The PDK used here is IHP SG13G2 with a modified .lib file: the timing, capacitance and power values were changed, while the .lef, .gds and wire RC files are unchanged. All results below are for the modified .lib, and differ from what the original PDK gives.

### config.mk
export PLATFORM = ihp-sg13g2
export DESIGN_NAME = line_buffer_ctrl
export DESIGN_NICKNAME = d
export VERILOG_FILES = /design/src/rtl/isp_lb_pkg.sv /design/src/rtl/lb_row_mux.sv /design/src/rtl/line_buffer_ctrl.sv
export SDC_FILE = /design/constraint.sdc
export NUM_CORES = 1
export LEC_CHECK = 0
export BUFFER_PORTS_ARGS = -buffer_cell sg13g2_buf_2
export CAP_MARGIN = 20
export CORE_UTILIZATION = 50
export DETAILED_ROUTE_END_ITERATION = 8
export GPL_TIMING_DRIVEN = 0
export LIB_FILES = /design/modified/sg13g2_stdcell_typ_1p20V_25C.lib
export PLACE_DENSITY = 0.95
export RECOVER_POWER = 100
export SLEW_MARGIN = 20
export SYNTH_ARGS = -nofsm -noshare
export SYNTH_HDL_FRONTEND = slang
export SYNTH_SLANG_ARGS = --single-unit
### constraint.sdc
create_clock -name clk_i -period 4.7 [get_ports clk_i]
set_input_delay 0.94 -clock clk_i [delete_from_list [all_inputs] [get_ports clk_i]]
set_output_delay 0.94 -clock clk_i [all_outputs]
set_load 0.03 [all_outputs]
### src/rtl/isp_lb_pkg.sv
// Shared state type and bank-index helpers for the ISP line buffer controller.
package isp_lb_pkg;

    typedef enum logic [1:0] {
        StIdle   = 2'd0,
        StFill   = 2'd1,
        StStream = 2'd2
    } lb_state_e;

    // (base - k) mod n for base, k < n, using a conditional subtract instead of a divider.
    function automatic int unsigned bank_sub(int unsigned base, int unsigned k, int unsigned n);
        int unsigned s;
        s = base + n - k;
        return (s >= n) ? s - n : s;
    endfunction

    function automatic int unsigned bank_inc(int unsigned base, int unsigned n);
        return (base + 1 >= n) ? 32'd0 : base + 1;
    endfunction

endpackage

### src/rtl/lb_row_mux.sv
// Rotates per-bank RAM read data into window rows: row k comes from bank (wr_bank - k) mod MEM_NUM,
// row 0 is the current pixel.
module lb_row_mux
    import isp_lb_pkg::*;
#(
    parameter int unsigned DATA_WIDTH = 45,
    parameter int unsigned MEM_NUM    = 4,
    parameter int unsigned BANK_W     = 2
) (
    input  logic [BANK_W-1:0]                  wr_bank_i,
    input  logic [DATA_WIDTH-1:0]              row0_i,
    input  logic [MEM_NUM-1:0][DATA_WIDTH-1:0] bank_data_i,
    output logic [MEM_NUM-1:0][DATA_WIDTH-1:0] rows_o
);

    always_comb begin
        rows_o    = '0;
        rows_o[0] = row0_i;
        for (int unsigned k = 1; k < MEM_NUM; k++) begin
            rows_o[k] = bank_data_i[BANK_W'(bank_sub(32'(wr_bank_i), k, MEM_NUM))];
        end
    end

endmodule

### src/rtl/line_buffer_ctrl.sv
// Line buffer controller: writes incoming lines round-robin into MEM_NUM RAM banks and emits a
// vertical pixel window. Define LINE_BUFFER_EDGE_REPLICATE_EN to also output windows during FILL.
module line_buffer_ctrl
    import isp_lb_pkg::*;
#(
    parameter int unsigned ADDR_WIDTH = 11,
    parameter int unsigned DATA_WIDTH = 45,
    parameter int unsigned MEM_NUM    = 4
) (
    input  logic                               clk_i,
    input  logic                               rst_i,
    input  logic                               frame_start_i,
    input  logic                               line_valid_i,
    input  logic                               pixel_valid_i,
    input  logic [DATA_WIDTH-1:0]              pixel_data_i,
    output logic [MEM_NUM-1:0]                 ram_write_enable_o,
    output logic [MEM_NUM-1:0]                 ram_read_enable_o,
    output logic [ADDR_WIDTH-1:0]              ram_write_address_o,
    output logic [DATA_WIDTH-1:0]              ram_data_o,
    output logic [ADDR_WIDTH-1:0]              ram_read_address_o,
    input  logic [MEM_NUM-1:0][DATA_WIDTH-1:0] ram_data_i,
    output logic                               window_valid_o,
    output logic [MEM_NUM-1:0][DATA_WIDTH-1:0] window_data_o,
    output logic                               overflow_o
);

    localparam int unsigned      BankW    = (MEM_NUM > 1) ? $clog2(MEM_NUM) : 1;
    localparam logic [BankW-1:0] LastBank = BankW'(MEM_NUM - 1);

    lb_state_e state_q, state_d;

    // One extra bit so column 2**ADDR_WIDTH is representable and detects overflow.
    logic [ADDR_WIDTH:0]   col_q, col_d;
    logic [BankW-1:0]      wr_bank_q, wr_bank_d;
    logic [BankW-1:0]      lines_q, lines_d;
    logic                  overflow_q, overflow_d;
    logic                  line_valid_q;

    logic                  line_end;
    logic                  pixel_in;
    logic                  col_full;
    logic                  wr_accept;
    logic                  win_en;
    logic [MEM_NUM-1:0]    wr_onehot;

    logic                  win_valid_q;
    logic [DATA_WIDTH-1:0] pix_q;
    logic [BankW-1:0]      win_bank_q;
    logic [MEM_NUM-1:0][DATA_WIDTH-1:0] rot_rows;
`ifdef LINE_BUFFER_EDGE_REPLICATE_EN
    logic [BankW-1:0]      win_depth_q;
`endif

    assign line_end  = line_valid_q & ~line_valid_i & (state_q != StIdle) & ~frame_start_i;
    assign pixel_in  = line_valid_i & pixel_valid_i & (state_q != StIdle) & ~frame_start_i;
    assign col_full  = col_q[ADDR_WIDTH];
    assign wr_accept = pixel_in & ~col_full;

    // ---------------------------------------------------------------- FSM state register
    always_ff @(posedge clk_i or posedge rst_i) begin
        if (rst_i) begin
            state_q <= StIdle;
        end else begin
            state_q <= state_d;
        end
    end

    // ---------------------------------------------------------------- FSM next state
    always_comb begin
        state_d = state_q;
        unique case (state_q)
            StIdle, StStream: state_d = state_q;
            StFill: begin
                if (line_end && (lines_d == LastBank)) begin
                    state_d = StStream;
                end
            end
            default: state_d = StIdle;
        endcase
        if (frame_start_i) begin
            state_d = StFill;
        end
    end

    // ---------------------------------------------------------------- FSM outputs
    always_comb begin
        ram_write_enable_o  = '0;
        ram_read_enable_o   = '0;
        ram_write_address_o = '0;
        ram_read_address_o  = '0;
        ram_data_o          = '0;
        win_en              = 1'b0;
        for (int unsigned b = 0; b < MEM_NUM; b++) begin
            wr_onehot[b] = (wr_bank_q == BankW'(b));
        end
        if (wr_accept) begin
            ram_write_enable_o  = wr_onehot;
            ram_read_enable_o   = ~wr_onehot;
            ram_write_address_o = col_q[ADDR_WIDTH-1:0];
            ram_read_address_o  = col_q[ADDR_WIDTH-1:0];
            ram_data_o          = pixel_data_i;
`ifdef LINE_BUFFER_EDGE_REPLICATE_EN
            win_en              = 1'b1;
`else
            win_en              = (state_q == StStream);
`endif
        end
    end

    // ---------------------------------------------------------------- counters
    always_comb begin
        col_d      = col_q;
        wr_bank_d  = wr_bank_q;
        lines_d    = lines_q;
        overflow_d = overflow_q;
        if (frame_start_i) begin
            col_d      = '0;
            wr_bank_d  = '0;
            lines_d    = '0;
            overflow_d = 1'b0;
        end else if (line_end) begin
            col_d     = '0;
            wr_bank_d = BankW'(bank_inc(32'(wr_bank_q), MEM_NUM));
            if (lines_q != LastBank) begin
                lines_d = lines_q + 1'b1;
            end
        end else if (pixel_in) begin
            if (col_full) begin
                overflow_d = 1'b1;
            end else begin
                col_d = col_q + 1'b1;
            end
        end
    end

    always_ff @(posedge clk_i or posedge rst_i) begin
        if (rst_i) begin
            col_q        <= '0;
            wr_bank_q    <= '0;
            lines_q      <= '0;
            overflow_q   <= 1'b0;
            line_valid_q <= 1'b0;
        end else begin
            col_q        <= col_d;
            wr_bank_q    <= wr_bank_d;
            lines_q      <= lines_d;
            overflow_q   <= overflow_d;
            line_valid_q <= line_valid_i;
        end
    end

    // ---------------------------------------------------------------- window path
    // Pixel and bank are captured so row 0 lines up with the 1-cycle RAM read latency.
    always_ff @(posedge clk_i or posedge rst_i) begin
        if (rst_i) begin
            win_valid_q <= 1'b0;
            pix_q       <= '0;
            win_bank_q  <= '0;
`ifdef LINE_BUFFER_EDGE_REPLICATE_EN
            win_depth_q <= '0;
`endif
        end else begin
            win_valid_q <= win_en;
            if (win_en) begin
                pix_q       <= pixel_data_i;
                win_bank_q  <= wr_bank_q;
`ifdef LINE_BUFFER_EDGE_REPLICATE_EN
                win_depth_q <= lines_q;
`endif
            end
        end
    end

    lb_row_mux #(
        .DATA_WIDTH (DATA_WIDTH),
        .MEM_NUM    (MEM_NUM),
        .BANK_W     (BankW)
    ) u_row_mux (
        .wr_bank_i   (win_bank_q),
        .row0_i      (pix_q),
        .bank_data_i (ram_data_i),
        .rows_o      (rot_rows)
    );

    always_comb begin
        window_data_o = '0;
        if (win_valid_q) begin
            for (int k = 0; k < int'(MEM_NUM); k++) begin
`ifdef LINE_BUFFER_EDGE_REPLICATE_EN
                // Rows older than what has been stored repeat the oldest valid row.
                window_data_o[k] = (k > int'(win_depth_q)) ? rot_rows[win_depth_q] : rot_rows[k];
`else
                window_data_o[k] = rot_rows[k];
`endif
            end
        end
    end

    assign window_valid_o = win_valid_q;
    assign overflow_o     = overflow_q;

endmodule

### ihp-sg13g2_excerpts/config.mk
# From ihp-sg13g2/config.mk (excerpt)
# A value set with ?= is a default, which the design's own settings replace.
export DONT_USE_CELLS += \
sg13g2_lgcp_1 \
sg13g2_sighold \
sg13g2_slgcp_1 \
sg13g2_dfrbp_2
export IO_PLACER_V ?= Metal2
export IO_PLACER_H ?= Metal3
export MIN_ROUTING_LAYER    ?= Metal2
export MAX_ROUTING_LAYER    ?= Metal5
### ihp-sg13g2_excerpts/tech.lef
# From ihp-sg13g2/lef/sg13g2_tech.lef (excerpt)
LAYER Metal2
  TYPE ROUTING ;
  DIRECTION VERTICAL ;
  PITCH 0.48 ;
  WIDTH 0.20 ;
END Metal2
LAYER Metal3
  TYPE ROUTING ;
  DIRECTION HORIZONTAL ;
  PITCH 0.42 ;
  WIDTH 0.20 ;
END Metal3
LAYER Metal4
  TYPE ROUTING ;
  DIRECTION VERTICAL ;
  PITCH 0.48 ;
  WIDTH 0.20 ;
END Metal4
LAYER Metal5
  TYPE ROUTING ;
  DIRECTION HORIZONTAL ;
  PITCH 0.42 ;
  WIDTH 0.20 ;
END Metal5
# From ihp-sg13g2/lef/sg13g2_stdcell.lef (excerpt)
SITE CoreSite
  CLASS CORE ;
  SIZE 0.48 BY 3.78 ;
END CoreSite
### ihp-sg13g2_excerpts/setRC.tcl
# From ihp-sg13g2/setRC.tcl (excerpt)
# Resistance in kohm and capacitance in pF, per um of wire. Final timing uses extracted values instead.
set_layer_rc -layer Metal2 -resistance 2.53519E-03 -capacitance 1.69121E-04
set_layer_rc -layer Metal3 -resistance 1.54329E-03 -capacitance 1.82832E-04
set_layer_rc -layer Metal4 -resistance 6.31424E-04 -capacitance 1.66454E-04
set_layer_rc -layer Metal5 -resistance 6.84051E-04 -capacitance 8.57431E-05
set_wire_rc -signal -resistance 2.07259E-03 -capacitance 1.73072E-04
set_wire_rc -clock -resistance 2.48603E-03 -capacitance 1.44812E-04
### ihp-sg13g2_excerpts/modified/cells.lib
/* modified .lib (not the original values) */
/* An excerpt, not the whole library; the values are the modified ones that the flow read. It holds,
   for a selection of cell families, the type with the most total area after synthesis of the first
   run. It also covers part of the worst setup path after layout of the first run. Some of that
   path's arcs have their delay table, with only the index points near the path's slews and loads.
   Of an arc's conditions, only those that set its delay on the path are kept. Further tables are
   examples, with their first few index points only. Other cells, attributes and tables are omitted.
   */
/* /design/modified/sg13g2_stdcell_typ_1p20V_25C.lib (modified) */
library (sg13g2_stdcell_typ_1p20V_25C) {
  delay_model : table_lookup;
  capacitive_load_unit (1,pf);
  leakage_power_unit : "1pW";
  time_unit : "1ns";
  voltage_unit : "1V";
  input_threshold_pct_fall : 50;
  input_threshold_pct_rise : 50;
  nom_voltage : 1.2;
  output_threshold_pct_fall : 50;
  output_threshold_pct_rise : 50;
  slew_lower_threshold_pct_fall : 20;
  slew_lower_threshold_pct_rise : 20;
  slew_upper_threshold_pct_fall : 80;
  slew_upper_threshold_pct_rise : 80;
  power_lut_template (POWER_7x7ds1) {
    variable_1 : input_transition_time;
    variable_2 : total_output_net_capacitance;
  }
  lu_table_template (TIMING_DELAY_7x7ds1) {
    variable_1 : input_net_transition;
    variable_2 : total_output_net_capacitance;
  }
  power_lut_template (passive_POWER_7x1ds1) {
    variable_1 : input_transition_time;
  }
  cell (sg13g2_a21oi_1) {
    area : 9.072;
    cell_leakage_power : 157.978;
    pin (Y) {
      direction : "output";
      function : "!((A1*A2)+B1)";
      max_capacitance : 0.3;
      timing () {
        related_pin : "A1";
        timing_sense : negative_unate;
        timing_type : combinational;
        cell_rise (TIMING_DELAY_7x7ds1) {
          index_1 ("0.0186, 0.0966, 0.174");
          index_2 ("0.001, 0.0234");
          values ( \
            "0.0717726, 0.273416", \
            "0.111151, 0.323078", \
            "0.132707, 0.364832" \
          );
        }
      }
    }
    pin (A1) {
      direction : "input";
      capacitance : 0.00268239;
    }
    pin (A2) {
      direction : "input";
      capacitance : 0.00271405;
    }
    pin (B1) {
      direction : "input";
      capacitance : 0.00256168;
    }
  }
  cell (sg13g2_and2_1) {
    area : 9.072;
    cell_leakage_power : 122.473;
    pin (X) {
      direction : "output";
      function : "(A*B)";
      max_capacitance : 0.3;
      timing () {
        related_pin : "B";
        timing_sense : positive_unate;
        timing_type : combinational;
        cell_fall (TIMING_DELAY_7x7ds1) {
          index_1 ("0.0186, 0.0966, 0.174");
          index_2 ("0.001, 0.0234, 0.039");
          values ( \
            "0.0774204, 0.148636, 0.192803", \
            "0.122681, 0.195321, 0.23967", \
            "0.152286, 0.226625, 0.271124" \
          );
        }
      }
      internal_power () {
        related_pin : "B";
        rise_power (POWER_7x7ds1) {
          index_1 ("0.0186, 0.0966");
          index_2 ("0.001, 0.0234");
          values ( \
            "0.0114426, 0.012032", \
            "0.0110816, 0.0116092" \
          );
        }
      }
    }
    pin (A) {
      direction : "input";
      capacitance : 0.0031782;
    }
    pin (B) {
      direction : "input";
      capacitance : 0.00317015;
    }
  }
  cell (sg13g2_buf_2) {
    area : 9.072;
    cell_leakage_power : 192.438;
    pin (X) {
      direction : "output";
      function : "A";
      max_capacitance : 0.6;
      timing () {
        related_pin : "A";
        timing_sense : positive_unate;
        timing_type : combinational;
        cell_rise (TIMING_DELAY_7x7ds1) {
          index_1 ("0.0186, 0.0966");
          index_2 ("0.001, 0.0468, 0.078");
          values ( \
            "0.0639179, 0.14387, 0.193762", \
            "0.1066, 0.187784, 0.237622" \
          );
        }
      }
    }
    pin (A) {
      direction : "input";
      capacitance : 0.00330027;
    }
  }
  cell (sg13g2_dfrbpq_1) {
    area : 48.9888;
    cell_leakage_power : 464.57;
    pin (Q) {
      direction : "output";
      function : "IQ";
      max_capacitance : 0.3;
      timing () {
        related_pin : "CLK";
        timing_sense : non_unate;
        timing_type : rising_edge;
        cell_rise (TIMING_DELAY_7x7ds1) {
          index_1 ("0.0186, 0.0966");
          index_2 ("0.001, 0.0234, 0.039");
          values ( \
            "0.151623, 0.214909, 0.256926", \
            "0.188067, 0.251911, 0.29404" \
          );
        }
      }
    }
    pin (CLK) {
      direction : "input";
      capacitance : 0.00252041;
      internal_power () {
        rise_power (passive_POWER_7x1ds1) {
          index_1 ("0.0186, 0.0966");
          values ( \
            "0.0165702, 0.0159907" \
          );
        }
      }
    }
    pin (D) {
      direction : "input";
      capacitance : 0.00129185;
    }
    pin (RESET_B) {
      direction : "input";
      capacitance : 0.00462886;
    }
    ff (IQ,IQN) {
      clear : "RESET_B'";
      clocked_on : "CLK";
      next_state : "D";
    }
  }
  cell (sg13g2_inv_1) {
    area : 5.4432;
    cell_leakage_power : 39.062;
    pin (Y) {
      direction : "output";
      function : "!(A)";
      max_capacitance : 0.3;
      timing () {
        related_pin : "A";
        timing_sense : negative_unate;
        timing_type : combinational;
        cell_rise (TIMING_DELAY_7x7ds1) {
          index_1 ("0.0186, 0.0966");
          index_2 ("0.001, 0.0234, 0.039");
          values ( \
            "0.0310527, 0.128194, 0.193487", \
            "0.0601484, 0.192342, 0.260236" \
          );
        }
      }
    }
    pin (A) {
      direction : "input";
      capacitance : 0.00355564;
    }
  }
  cell (sg13g2_mux2_1) {
    area : 18.144;
    cell_leakage_power : 288.217;
    pin (X) {
      direction : "output";
      function : "(!S*A0)+(S*A1)";
      max_capacitance : 0.3;
      timing () {
        related_pin : "S";
        timing_sense : negative_unate;
        timing_type : combinational;
        when : "(A0 * !A1)";
        cell_fall (TIMING_DELAY_7x7ds1) {
          index_1 ("0.3294, 0.6408");
          index_2 ("0.001, 0.0234, 0.039");
          values ( \
            "0.268538, 0.347716, 0.391273", \
            "0.3221, 0.401306, 0.444978" \
          );
        }
      }
      internal_power () {
        related_pin : "S";
        rise_power (POWER_7x7ds1) {
          index_1 ("0.0186, 0.0966, 0.174");
          index_2 ("0.001, 0.0234, 0.039");
          values ( \
            "0.0123444, 0.012862, 0.0128994", \
            "0.0122202, 0.0127116, 0.012791", \
            "0.0121778, 0.0125728, 0.0126566" \
          );
        }
      }
    }
    pin (A0) {
      direction : "input";
      capacitance : 0.00294738;
    }
    pin (A1) {
      direction : "input";
      capacitance : 0.00305769;
    }
    pin (S) {
      direction : "input";
      capacitance : 0.00535333;
    }
  }
  cell (sg13g2_nand2_1) {
    area : 7.2576;
    cell_leakage_power : 64.9965;
    pin (Y) {
      direction : "output";
      function : "!(A*B)";
      max_capacitance : 0.3;
      timing () {
        related_pin : "A";
        timing_sense : negative_unate;
        timing_type : combinational;
        cell_rise (TIMING_DELAY_7x7ds1) {
          index_1 ("0.0186, 0.0966, 0.174");
          index_2 ("0.001, 0.0234, 0.039");
          values ( \
            "0.0245354, 0.0938091, 0.140504", \
            "0.047202, 0.139874, 0.188234", \
            "0.0585136, 0.176373, 0.230509" \
          );
        }
      }
    }
    pin (A) {
      direction : "input";
      capacitance : 0.00357855;
    }
    pin (B) {
      direction : "input";
      capacitance : 0.00369287;
    }
  }
  cell (sg13g2_nor2_1) {
    area : 7.2576;
    cell_leakage_power : 93.7036;
    pin (Y) {
      direction : "output";
      function : "!(A+B)";
      max_capacitance : 0.3;
      timing () {
        related_pin : "A";
        timing_sense : negative_unate;
        timing_type : combinational;
        cell_rise (TIMING_DELAY_7x7ds1) {
          index_1 ("0.0186, 0.0966");
          index_2 ("0.001, 0.0234, 0.039");
          values ( \
            "0.039431, 0.162542, 0.246934", \
            "0.061674, 0.191798, 0.276474" \
          );
        }
      }
    }
    pin (A) {
      direction : "input";
      capacitance : 0.00273661;
    }
    pin (B) {
      direction : "input";
      capacitance : 0.00262715;
    }
  }
  cell (sg13g2_o21ai_1) {
    area : 9.072;
    cell_leakage_power : 157.034;
    pin (Y) {
      direction : "output";
      function : "!((A1+A2)*B1)";
      max_capacitance : 0.3;
      timing () {
        related_pin : "A1";
        timing_sense : negative_unate;
        timing_type : combinational;
        cell_rise (TIMING_DELAY_7x7ds1) {
          index_1 ("0.0186, 0.0966");
          index_2 ("0.001, 0.0234");
          values ( \
            "0.0648363, 0.216918", \
            "0.0924879, 0.248351" \
          );
        }
      }
    }
    pin (A1) {
      direction : "input";
      capacitance : 0.00397843;
    }
    pin (A2) {
      direction : "input";
      capacitance : 0.00394191;
    }
    pin (B1) {
      direction : "input";
      capacitance : 0.00378736;
    }
  }
  cell (sg13g2_or4_1) {
    area : 14.5152;
    cell_leakage_power : 171.27;
    pin (X) {
      direction : "output";
      function : "(A+B+C+D)";
      max_capacitance : 0.3;
      timing () {
        related_pin : "A";
        timing_sense : positive_unate;
        timing_type : combinational;
        cell_rise (TIMING_DELAY_7x7ds1) {
          index_1 ("0.0186, 0.0966, 0.174");
          index_2 ("0.001, 0.0234");
          values ( \
            "0.079709, 0.161885", \
            "0.130543, 0.212539", \
            "0.165671, 0.249124" \
          );
        }
      }
    }
    pin (A) {
      direction : "input";
      capacitance : 0.0024067;
    }
    pin (B) {
      direction : "input";
      capacitance : 0.00232235;
    }
    pin (C) {
      direction : "input";
      capacitance : 0.00229188;
    }
    pin (D) {
      direction : "input";
      capacitance : 0.00221553;
    }
  }
  cell (sg13g2_xnor2_1) {
    area : 14.5152;
    cell_leakage_power : 235.668;
    pin (Y) {
      direction : "output";
      function : "!(A^B)";
      max_capacitance : 0.3;
      timing () {
        related_pin : "A";
        timing_sense : non_unate;
        timing_type : combinational;
        cell_rise (TIMING_DELAY_7x7ds1) {
          index_1 ("0.0186, 0.0966");
          index_2 ("0.001, 0.0234, 0.039");
          values ( \
            "0.0435169, 0.149132, 0.221078", \
            "0.0655502, 0.174866, 0.247103" \
          );
        }
      }
    }
    pin (A) {
      direction : "input";
      capacitance : 0.00483474;
    }
    pin (B) {
      direction : "input";
      capacitance : 0.00437595;
    }
  }
}
(results with the modified .lib)
# ---- Cells and area after synthesis of the first run, for the excerpt's cell types
# cell_type n total_area_um2
set synth_cells_by_type {}
lappend synth_cells_by_type {mux2_1 227 4118.7}
lappend synth_cells_by_type {dfrbpq_1 68 3331.2}
lappend synth_cells_by_type {and2_1 238 2159.1}
lappend synth_cells_by_type {buf_2 32 290.3}
lappend synth_cells_by_type {nor2_1 20 145.2}
lappend synth_cells_by_type {xnor2_1 9 130.6}
lappend synth_cells_by_type {a21oi_1 7 63.5}
lappend synth_cells_by_type {o21ai_1 7 63.5}
lappend synth_cells_by_type {inv_1 11 59.9}
lappend synth_cells_by_type {nand2_1 8 58.1}
lappend synth_cells_by_type {or4_1 3 43.5}
lappend synth_cells_by_type {{other types (17)} 125 2498.4}
lappend synth_cells_by_type {{all cells} 755 12962.1}

# ---- Cell delays on the worst setup path of the routed design of the first run
# With extracted wires. A load is pins plus wire; the timer also models wire resistance, so a delay can differ from the table's value at that load.
dict set report layout_path_start {
  kind {reg-to-output}
  launch_clock_arrival_ns 0.3794
}
# cell_type arc edge_in_out input_wire_delay_ns input_slew_ns fanout output_load_pF arc_delay_ns t_out_ns
set layout_path_arcs {}
lappend layout_path_arcs {dfrbpq_1 CLK->Q rise->rise 0.0000 0.0336 1 0.0050 0.1699 0.5493}
lappend layout_path_arcs {buf_2 A->X rise->rise 0.0001 0.0304 3 0.0228 0.1082 0.6576}
lappend layout_path_arcs {buf_1 A->X rise->rise 0.0002 0.0641 8 0.0523 0.2452 0.9031}
lappend layout_path_arcs {buf_1 A->X rise->rise 0.0007 0.2478 3 0.0440 0.2765 1.1803}
lappend layout_path_arcs {buf_1 A->X rise->rise 0.0002 0.2108 8 0.0877 0.4065 1.5870}
lappend layout_path_arcs {buf_1 A->X rise->rise 0.0020 0.4102 3 0.0240 0.2466 1.8356}
lappend layout_path_arcs {buf_1 A->X rise->rise 0.0001 0.1219 8 0.0718 0.3312 2.1669}
lappend layout_path_arcs {mux2_1 S->X rise->fall 0.0010 0.3372 1 0.0113 0.3063 2.4743}
lappend layout_path_arcs {and2_1 B->X fall->fall 0.0002 0.0701 1 0.0038 0.1163 2.5908}
lappend layout_path_arcs {buf_1 A->X fall->fall 0.0000 0.0357 1 0.0338 0.1576 2.7484}
dict set report layout_capture {
  arrival_ns 2.7489
  required_ns 3.7600
  setup_slack_ns 1.0111
}

(results with the modified .lib)
==> results of run 1 <==
[final cells by class]
cell class / instances / share of cell area
multi-input cells: 595 / 0.484
flip-flops and latches: 68 / 0.183
inverters: 11 / 0.00329
clock buffers: 29 / 0.0459
repair buffers: 563 / 0.250
plain buffers: 81 / 0.0339
[logic make-up after synthesis]
kind of cell / share of synthesized area
compound gates: 0.0139
flops: 0.257
buf+inv: 0.0608
mux: 0.450
simple gates: 0.208
xor+xnor: 0.0101
[per-stage QoR]
| step | hold slack (ns) | utilization | cells | cell area (um2) | power, uW |
|---|---|---|---|---|---|
| after detailed placement | 0.298 | 0.704 | 1318 | 17900 | 1650 |
| after global routing | 0.318 | 0.716 | 1347 | 18200 | 2830 |
| final | 0.303 | 0.716 | 1347 | 18200 | 2780 |
| after CTS | 0.307 | 0.737 | 1347 | 18800 | 2790 |
| after floorplan | 0.275 | - | 755 | 13000 | 1480 |
| after global placement | 0.286 | 0.682 | 1241 | 17400 | 1630 |
[registers in the layout, indices dropped and copies added (netlist names)]
register / flops
col_q: 12
line_valid_q: 1
overflow_o: 1
state_q: 2
win_bank_q: 2
window_valid_o: 1
pix_q: 45
wr_bank_q: 2
lines_q: 2
[worst reg2reg max path, stage by stage, from the launching register on]
cell	delay, ns
dfrbpq_1	0.17
buf_2	0.11
buf_1	0.25
buf_1	0.28
buf_1	0.41
buf_1	0.26
buf_1	0.31
nand2_1	0.11
o21ai_1	0.05
[synthesized netlist by cell type]
master / count
and2_1: 238
mux2_1: 227
dfrbpq_1: 68
mux4_1: 45
buf_1: 39
buf_2: 32
nor2_1: 20
inv_1: 11
buf_4: 9
xnor2_1: 9
nand2_1: 8
nor3_1: 8
a21oi_1: 7
o21ai_1: 7
nand3_1: 5
a21o_1: 3
nor2b_1: 3
nor4_1: 3
or4_1: 3
nor4_2: 2
a21oi_2: 1
and4_1: 1
buf_8: 1
nand2b_1: 1
nand3b_1: 1
nand4_1: 1
nor3_2: 1
or2_1: 1
[how the worst max path moves through the flow]
| stage | slack (ns) | depth (start not counted) | end |
|---|---|---|---|
| floorplan | 1.84 | 6 | ram_write_address_o[6] |
| global placement | 1.32 | 2 | pix_q[28] |
| detailed placement | 1.42 | 9 | ram_write_address_o[9] |
| CTS | 1.14 | 9 | window_data_o[112] |
| global route | 0.84 | 9 | window_data_o[112] |
| finish | 1.01 | 9 | window_data_o[141] |
[per-layer routing]
metal | up-vias | global-route usage | share of wire
Metal1 | 3903 | - | -
Metal2 | 3856 | 0.396 | 0.50
Metal3 | 375 | 0.238 | 0.44
Metal4 | 4 | 0.00808 | 0.055
Metal5 | - | 0 | 0.0010
[where the power goes]
part	internal [uW]	total (uW)	switching [uW]
clock	920	1140	222
sequential	1200	1210	6.65
combinational	277	430	152
total	2400	2780	382
==> run metrics, run 1 <==
dominant cells by area after synthesis mux2_1, dfrbpq_1, and2_1, mux4_1, buf_2; critical path peak fanout 8; clk_skew 0.00813 ns; Critical path origin win_bank_q[1]; Crit path max-delay family buffers and inverters; Die X-Extent 196 um; global-route wire length before repair 66800 um; P_leak 0.616 uW; Hold Path Stages 2; vias in the first global route 7973; most frequent cells in the layout buf_1, buf_2, and2_1; Final HPWL DP 40900 um; total die area 0.0384 mm2; io pins 487; CTS Sinks 68; ANT cells 0; status finished with violations; max-fanout violation count 1; CTS tree built; most common library cell in the layout ignoring fill and taps buf_1; Final Hold Fails 0; number of synthesized register bits 68; most frequent CP cell buf_1; Clk Latency, worst-skew pair between 0.3 and 0.4 ns; Setup WS pre-CTS 1.42 ns; hold wc startpoint lines_q[0]; RSZ-0062 raised after global routing false; wl on Metal2 approximately 24000 um; crit end category output pin; vias per cell around 6; final worst setup slack just over 1 ns; area grow syn2layout 40.5%; Hold Path Sink lines_q[0]; Clock transition at path regs 0.03 ns; share of post-route cells with drive strength above 1 0.208; remaining antenna violation count after routing 0; Crit path arrival time 2.75 ns; initial antenna violation count 0; Tmin final between 3 and 4 ns; post-CTS setup buffer count 0; Buf+Inv Stages, Crit Path 7; startpoint types register; global placement routability congestion 0.651; Worst Hold Class reg2reg; Core Area 0.0255 mm2; WS Path Type reg2out; fmax about 270 MHz; clock tree buffer depth 2; largest net degree at the start of global routing 17; Metal4 wire len 2560 um; Detailed Routing Iterations Pass 1 4; drt first-iter violations 555; Die Height 196 um; total nets after synthesis ~1000; clock root buffer buf_8; routed wl Metal3 20700 um; total of max-cap violations 0; final setup violation count 0; Tapcell Cnt 0; row cnt 42; Fill cells around 1200; Routed wire per std cell between 30 and 40 um; TNS Setup 0 ns; Mapped Avg Cell Area 17.2 um2; Starting Density 0.509; sequential area share after synthesis 0.257; Yosys Warn Count 1; cells after synthesis 755; dominant cell type by area after synthesis mux2_1; total track usage 0.156; Overflow after GRT 0; FF-to-FF setup slack 2.62 ns; failing checks fanout limit; Worst-Margin Slew 0.501 ns; VDD IR-drop max 4.97 mV; Mapped Area 0.0130 mm2; drt total wl between 40000 and 50000 um; Synth cell types 28; slowest stage delay, CP 0.41 ns; Resize count post-CTS 0; drt drc 0; slew margin rel. 0.800; Num CTS Buffers 17; FF/Latch Area 0.00333 mm2; R2R cell count 8; pwr dens 153 mW/mm2; via count 8138; Hold-fix buffers, CTS 0; crit path cell chain buf_2, buf_1, buf_1, buf_1, buf_1, buf_1, mux2_1, and2_1, buf_1; Critical R2R Capture win_bank_q[1]; R2R Path Start win_bank_q[1]; CP max stage cell buf_1; Final Max Tran Viols 0; nets@finish 1567; final cycle utilization of the critical path 0.785; area share of the largest cell type after synthesis 0.318; CP required 3.76 ns; area of the multi-input gates 0.00882 mm2; number of H-tree levels 4; port bufs approximately 490
Power figures use the tool's default switching activity.
==> run 2: changes to the inputs <==
--- a/config.mk
+++ b/config.mk
@@ -7,11 +7,11 @@
 export LEC_CHECK = 0
 export BUFFER_PORTS_ARGS = -buffer_cell sg13g2_buf_2
 export CAP_MARGIN = 20
-export CORE_UTILIZATION = 50
+export CORE_UTILIZATION = 43
 export DETAILED_ROUTE_END_ITERATION = 8
 export GPL_TIMING_DRIVEN = 0
 export LIB_FILES = /design/modified/sg13g2_stdcell_typ_1p20V_25C.lib
-export PLACE_DENSITY = 0.95
+export PLACE_DENSITY = 0.88
 export RECOVER_POWER = 100
 export SLEW_MARGIN = 20
 export SYNTH_ARGS = -nofsm -noshare
==> constraint.sdc (replaced) <==
create_clock -name clk_i -period 3.1 [get_ports clk_i]
set_input_delay 0.62 -clock clk_i [delete_from_list [all_inputs] [get_ports clk_i]]
set_output_delay 0.62 -clock clk_i [all_outputs]
set_load 0.03 [all_outputs]
(results with the modified .lib)
==> run 2 against run 1 <==
  * Flip-flop and latch count did not move
  * Largest power group unchanged
  * Sequential share of layout area decreased by 0.062 points
  * Critical path depth is the same
  * The run still ends with fanout limit unresolved
  * Highest routed layer is now Metal4
  * Hold slack improved by 0.0067 ns
  * Non-clock buffer count is 1 lower
==> run metrics, run 2 (synthesis gave the netlist of run 1 again) <==
max-fanout violation count 1 (unchanged); final setup violation count 0 (unchanged); Overflow after GRT 0 (unchanged); critical path peak fanout 8 (unchanged); Num CTS Buffers 17 (unchanged); CTS Sinks 68 (unchanged); R2R cell count 8 (unchanged); Worst Hold Class reg2reg (unchanged); Final Max Tran Viols 0 (unchanged); largest net degree at the start of global routing 17 (unchanged); Critical R2R Capture win_bank_q[1] (unchanged); Placement Cell Area 0.0179 mm2 (about the same); Core Area 0.0295 mm2 (was 0.0255 mm2); final cycle utilization of the critical path 0.945; Reg power frac 0.434 (about the same); Worst-Margin Slew 0.513 ns (was 0.501 ns); drt drc 0 (unchanged); initial antenna violation count 0 (unchanged); nets@finish 1566 (was 1567); pwr dens 231 mW/mm2 (was 153 mW/mm2); Util after Layout 0.620 (was 0.716); drt total wl 48000 um (was 46900 um); VDD IR-drop max 5.86 mV (was 4.97 mV); ANT cells 0 (unchanged); area grow syn2layout 41.0% (was 40.5%); Clk Latency, worst-skew pair 0.38 ns (about the same); row cnt 45 (was 42); Tmin final just under 3 ns; io pins 487 (unchanged); slew margin rel. 0.795 (was 0.800); most common library cell in the layout ignoring fill and taps buf_1 (unchanged); FF-to-FF setup slack 1.41 ns (was 2.62 ns); Pint 3640 uW (was 2400 uW); global-route wire length before repair 67200 um (was 66800 um); total of max-cap violations 0 (unchanged); Hold-fix buffers, CTS 0 (unchanged); failing checks fanout limit (unchanged); via count 8220 (was 8138); port bufs 486 (unchanged); switch share 0.139 (was 0.137); P_sw 587 uW (was 382 uW); status finished with violations (unchanged); number of H-tree levels 4 (unchanged); Largest regs pix_q (45), col_q (12) (unchanged); post-CTS setup buffer count 0 (unchanged); Setup WS pre-CTS 0.182 ns (was 1.42 ns); Routed wire per std cell 35.7 um (was 34.8 um); Most flops, register pix_q (unchanged); Final Hold Fails 0 (unchanged); final worst setup slack 0.171 ns (was 1.01 ns); vias per cell 6.11 (was 6.04); total die area 0.0435 mm2 (was 0.0384 mm2); Hold Path Stages 2 (unchanged); Fill cells 1596 (was 1240); clock tree buffer depth 2 (unchanged); clock root buffer buf_8 (unchanged); Hold Path Sink col_q[2] (was lines_q[0]); clk_skew 0.00791 ns (was 0.00813 ns); Logic pwr share 0.155 (about the same); vias in the first global route 8300 (was 7973); global placement routability congestion 0.617 (was 0.651); Final HPWL DP 41600 um (was 40900 um); Tapcell Cnt 0 (unchanged); Crit path arrival time 2.31 ns (was 2.75 ns); startpoint types register (unchanged); Finished Cell Area 0.0183 mm2 (was 0.0182 mm2); CP required 2.48 ns (was 3.76 ns); TNS Setup 0 ns (unchanged); P_leak 0.867 uW (was 0.616 uW); Die Height 209 um (was 196 um); share of post-route cells with drive strength above 1 0.233 (was 0.208); CTS tree built (unchanged); R2R Path Start win_bank_q[1] (unchanged); crit end category output pin (unchanged); Clock transition at path regs 0.03 ns (about the same); drt first-iter violations 491 (was 555); most frequent cells in the layout buf_1, buf_2, and2_1 (unchanged); Clock Power Share 0.412 (was 0.411); remaining antenna violation count after routing 0 (unchanged); Largest register FFs 45 (unchanged); WS Path Type reg2out (unchanged); RSZ-0062 raised after global routing false (unchanged); Die X-Extent 209 um (was 196 um); hold wc startpoint col_q[2] (was lines_q[0]); Starting Density 0.440 (was 0.509); fmax roughly 340 MHz; Detailed Routing Iterations Pass 1 4 (unchanged); total track usage 0.139 (was 0.156)
## run 2: changes by cell type in the layout (fill, tap and decap cells not counted), sizes merged
cell	before	now
buf	673	672
## run 2: stage by stage
step / hold slack [ns] / cells / power, uW
after detailed placement: 0.301 / 1317 / 2510
after global routing: 0.331 / 1346 / 4300
final: 0.310 / 1346 / 4220
after floorplan: 0.275 / 755 / 2240
after global placement: 0.287 / 1241 / 2470
after CTS: 0.312 / 1346 / 4240
## run 2: per-layer routing
layer,routed length [um],vias up,track usage
Metal1,-,3905,-
Metal2,24100,3974,0.350
Metal3,21700,341,0.217
Metal4,2190,0,0.00296
Metal5,0,-,0
## run 2: final cells by class
cell class                      count  area, um2  area share
Multi-Input combinational cell    595       8820       0.483
Timing Repair Buffer              562       4600       0.251
Sequential cell                    68       3330       0.182
Clock buffer                       29        836      0.0458
Buffer                             81        630      0.0345
Inverter                           11       59.9     0.00328
## run 2: repair_timing
item	CTS	global route
endpoints found under the hold margin	0	0
gates resized for setup	5	3
pin swaps	0	0
setup endpoints to repair	62	48
## run 2: worst max-delay path by stage
stage | start | end | cells after the start
2_1_floorplan | rst_i | col_q[0] | 1
3_3_place_gp | rst_i | pix_q[36] | 2
3_5_place_dp | win_bank_q[0] | window_data_o[132] | 9
4_1_cts | win_bank_q[0] | window_data_o[103] | 9
5_1_grt | win_bank_q[1] | window_data_o[174] | 9
6_report | win_bank_q[1] | window_data_o[157] | 9
## run 2: power by group through the flow
stage / Combinational [uW] / Sequential, uW / Clock, uW
4_1_cts: 659 / 1830 / 1750
2_1_floorplan: 388 / 1850 / 0
6_report: 653 / 1830 / 1740
3_3_place_gp: 613 / 1860 / 0
5_1_grt: 685 / 1830 / 1790
3_5_place_dp: 657 / 1850 / 0
## run 2: worst max-delay path, cell delays in order (launching register included)
cell and delay, ns:
dfrbpq_1 0.17, buf_1 0.13, buf_2 0.21, buf_8 0.14
buf_2 0.23, buf_1 0.26, buf_2 0.26, mux2_1 0.25
and2_1 0.11, buf_1 0.17
==> run 3: changes to the inputs <==
--- a/config.mk
+++ b/config.mk
@@ -7,13 +7,15 @@
 export LEC_CHECK = 0
 export BUFFER_PORTS_ARGS = -buffer_cell sg13g2_buf_2
 export CAP_MARGIN = 20
-export CORE_UTILIZATION = 43
+export CORE_UTILIZATION = 44
 export DETAILED_ROUTE_END_ITERATION = 8
 export GPL_TIMING_DRIVEN = 0
 export LIB_FILES = /design/modified/sg13g2_stdcell_typ_1p20V_25C.lib
+export MAX_ROUTING_LAYER = Metal4
 export PLACE_DENSITY = 0.88
 export RECOVER_POWER = 100
 export SLEW_MARGIN = 20
 export SYNTH_ARGS = -nofsm -noshare
 export SYNTH_HDL_FRONTEND = slang
+export SYNTH_HIERARCHICAL = 1
 export SYNTH_SLANG_ARGS = --single-unit
==> constraint.sdc (replaced) <==
create_clock -name clk_i -period 2.6 [get_ports clk_i]
set_input_delay 0.52 -clock clk_i [delete_from_list [all_inputs] [get_ports clk_i]]
set_output_delay 0.52 -clock clk_i [all_outputs]
set_load 0.03 [all_outputs]
(results with the modified .lib)
==> run 3 against run 2 <==
  * The flow still finishes with violations (fanout limit)
  * Clock power grew 19%
  * Core utilization grew 1.2 points
  * Hold slack lost 0.033 ns
  * Via count grew 3.2%
  * Clock-buffer cell count is the same
  * Worst setup slack lost 0.077 ns
  * Critical endpoint is now ram_write_address_o[4]
  * Non-clock buffer count grew 44
  * Sequential share of layout area shrank 1.1 points
  * Critical path type is now in2out
  * Flip-flop and latch count is the same
  * Clock skew shrank 0.0046 ns
  * Largest power group unchanged
  * Global-route usage grew 5.6 points
==> run metrics, run 3 <==
initial antenna violation count 0 (unchanged); Hold-fix buffers, CTS 0 (unchanged); Worst-Margin Slew 0.506 ns (was 0.513 ns); crit end category output pin (unchanged); slowest stage delay, CP 0.20 ns (was 0.26 ns); vias in the first global route 8355 (was 8300); Tmin final 2.51 ns; worst hold slack 0.277 ns (was 0.310 ns); Mapped Avg Cell Area 19.6 um2 (was 17.2 um2); dominant cells by area after synthesis mux4_1, dfrbpq_1, and2_1, mux2_1, buf_1 (was mux2_1, dfrbpq_1, and2_1, mux4_1, buf_2); Die X-Extent 212 um (was 209 um); Metal4 wire len 3130 um (was 2190 um); drt total wl 50100 um (was 48000 um); Starting Density 0.450 (was 0.440); Metal3 usage 0.213 (was 0.217); startpoint types input port (was register); number of H-tree levels 4 (unchanged); GR Layer Usage Metal4 0.00853 (was 0.00296); most frequent cell after synthesis and2_1 (unchanged); CP required 2.08 ns (was 2.48 ns); clock root buffer buf_8 (unchanged); layer with the highest usage Metal2 (unchanged); CP max stage cell buf_2 (was buf_1); main flop type after synthesis dfrbpq_1 (unchanged); share of post-route cells with drive strength above 1 0.323 (was 0.233); Num CTS Buffers 17 (unchanged); FF/Latch Area 0.00333 mm2 (unchanged); Fill cells 1589 (was 1596); failing checks fanout limit (unchanged); final cycle utilization of the critical path 0.964; critical path peak fanout 8 (unchanged); Pint 4150 uW (was 3640 uW); routed wl Metal3 21600 um (was 21700 um); most frequent cells in the layout buf_2, buf_1, and2_1 (was buf_1, buf_2, and2_1); slew margin rel. 0.798 (was 0.795); largest net degree at the start of global routing 17 (unchanged); Largest register FFs 45 (unchanged); io pins 487 (unchanged); fmax 399 MHz; P_sw 602 uW (was 587 uW); Logic pwr share 0.107 (was 0.155); area of the multi-input gates 0.00898 mm2 (was 0.00882 mm2); Clk Latency, worst-skew pair 0.38 ns (about the same); final setup violation count 0 (unchanged); total of max-cap violations 0 (unchanged); Clock transition at path regs 0.03 ns (about the same); switch share 0.127 (was 0.139); Synth cell types 29 (was 28); crit path cell chain buf_2, buf_2, buf_1, nor4_2, buf_4, buf_1, buf_2, and2_1, buf_1, buf_2 (was buf_1, buf_2, buf_8, buf_2, buf_1, buf_2, mux2_1, and2_1, buf_1); total nets after synthesis 936 (was 985); Util after Layout 0.632 (was 0.620); Crit path arrival time 1.99 ns (was 2.31 ns); Overflow after GRT 0 (unchanged); nets@finish 1518 (was 1566); Detailed Routing Iterations Pass 1 5 (was 4); dominant cell type by area after synthesis mux4_1 (was mux2_1); RSZ-0062 raised after global routing false (unchanged); total die area 0.0451 mm2 (was 0.0435 mm2); most frequent CP cell buf_2; Clock Power Share 0.435 (was 0.412); Final Hold Fails 0 (unchanged); Cell Count, Final, Fillers Out 1298 (was 1346); status finished with violations (unchanged); global placement routability congestion 0.757 (was 0.617); Mapped Area 0.0138 mm2 (was 0.0130 mm2); P_leak 0.907 uW (was 0.867 uW); area share of the largest cell type after synthesis 0.372 (was 0.318); row cnt 46 (was 45); via count 8479 (was 8220); VDD IR-drop max 5.37 mV (was 5.86 mV); WS Path Type in2out (was reg2out); CTS Sinks 68 (unchanged); Largest regs pix_q (45), col_q (12) (unchanged); clock tree buffer depth 2 (unchanged); CTS tree built (unchanged); Metal2 Resource Use GR 0.358 (was 0.350); pwr dens 245 mW/mm2 (was 231 mW/mm2); Core Area 0.0307 mm2 (was 0.0295 mm2); area grow syn2layout 40.5% (was 41.0%); Routed wire per std cell 38.6 um (was 35.7 um); global-route wire length before repair 70700 um (was 67200 um); Yosys Warn Count 4 (was 1); drt drc 0 (unchanged); port bufs 486 (unchanged); ANT cells 0 (unchanged); placed insts 1269 (was 1317); Reg power frac 0.458 (was 0.434); Worst Hold Class in2reg (was reg2reg); wl on Metal2 25300 um (was 24100 um); drt first-iter violations 769 (was 491); synth cell count leaders and2_1, mux4_1, buf_1, dfrbpq_1, mux2_1 (was and2_1, mux2_1, dfrbpq_1, mux4_1, buf_1); total track usage 0.195 (was 0.139); remaining antenna violation count after routing 0 (unchanged); Final HPWL DP 43200 um (was 41600 um); sequential area share after synthesis 0.241 (was 0.257); Tapcell Cnt 0 (unchanged); most common library cell in the layout ignoring fill and taps buf_2 (was buf_1); Die Height 212 um (was 209 um); number of synthesized register bits 68 (unchanged); cells after synthesis 706 (was 755); Most flops, register pix_q (unchanged); max-fanout violation count 1 (unchanged); clk_skew 0.00331 ns (was 0.00791 ns); vias per cell 6.53 (was 6.11); Final Max Tran Viols 0 (unchanged)
[run 3: changes by cell type in the layout (fill, tap and decap cells not counted), moves of 4 or more]
cell,change
buf_1,-62
and2_1,-7
buf_4,+10
a21oi_1,+4
buf_8,+23
or3_1,+4
mux2_1,-177
mux4_1,+90
buf_2,+70
nor2_1,+4
[run 3: worst paths after layout]
| path | to | start | slack [ns] | cells after the start |
|---|---|---|---|---|
| min in group asynchronous | pix_q[44] | rst_i | 0.63 | 3 |
| max in group asynchronous | window_valid_o | rst_i | 1.11 | 6 |
| max | ram_write_address_o[4] | frame_start_i | 0.09 | 10 |
| max reg2reg | pix_q[21] | state_q[0] | 0.48 | 7 |
| min | line_valid_q | line_valid_i | 0.28 | 1 |
| min reg2reg | overflow_o | overflow_o | 0.31 | 2 |
[run 3: timing repair]
action | 4_1_cts | 5_1_grt
gates cloned | 0 | 0
setup endpoints to repair | 135 | 82
setup buffers | 0 | 0
resized for setup | 33 | 17
[run 3: power by group through the flow]
stage	Sequential, uW	Combinational (uW)	Clock [uW]
4_1_cts	2180	511	2080
3_5_place_dp	2200	509	0
2_1_floorplan	2200	220	0
3_3_place_gp	2210	479	0
6_report	2180	510	2070
5_1_grt	2180	534	2130
[run 3: cell families after synthesis]
kind of cell / Yosys count / synth area share
AOI/OAI and AO/OA: 17 / 0.0114
xor gates and xnor gates: 6 / 0.00630
buffers and inverters: 136 / 0.109
DFF: 68 / 0.241
muxes: 185 / 0.438
and+or+nand+nor: 294 / 0.194
[run 3: critical path, delay by kind of cell]
| family | cells | cell delay (ns) |
|---|---|---|
| AND/OR/NAND/NOR | 2 | 0.37 |
| buffers and inverters | 8 | 1.10 |
[run 3: final cells by class]
class,instances,share of cell area
multi-input cells,502,0.463
inverters,12,0.00336
clock buffers,29,0.0431
plain buffers,124,0.0715
flip-flops and latches,68,0.172
repair buffers,563,0.248
[run 3: stage by stage]
step           instance area (um2)  total power (uW)  setup WS, ns  TNS [ns]
2_1_floorplan                13800              2420         0.269         0
3_3_place_gp                 18200              2690        -0.412    -26.88
3_5_place_dp                 18800              2710        -0.645    -27.67
4_1_cts                      19700              4770       0.00807         0
5_1_grt                      19400              4840       0.00411         0
6_report                     19400              4760        0.0939         0
[run 3: per-layer routing]
layer,part of all wire,vias up
Metal1,-,3898
Metal2,0.51,4157
Metal3,0.43,424
Metal4,0.063,0
Metal5,0,-
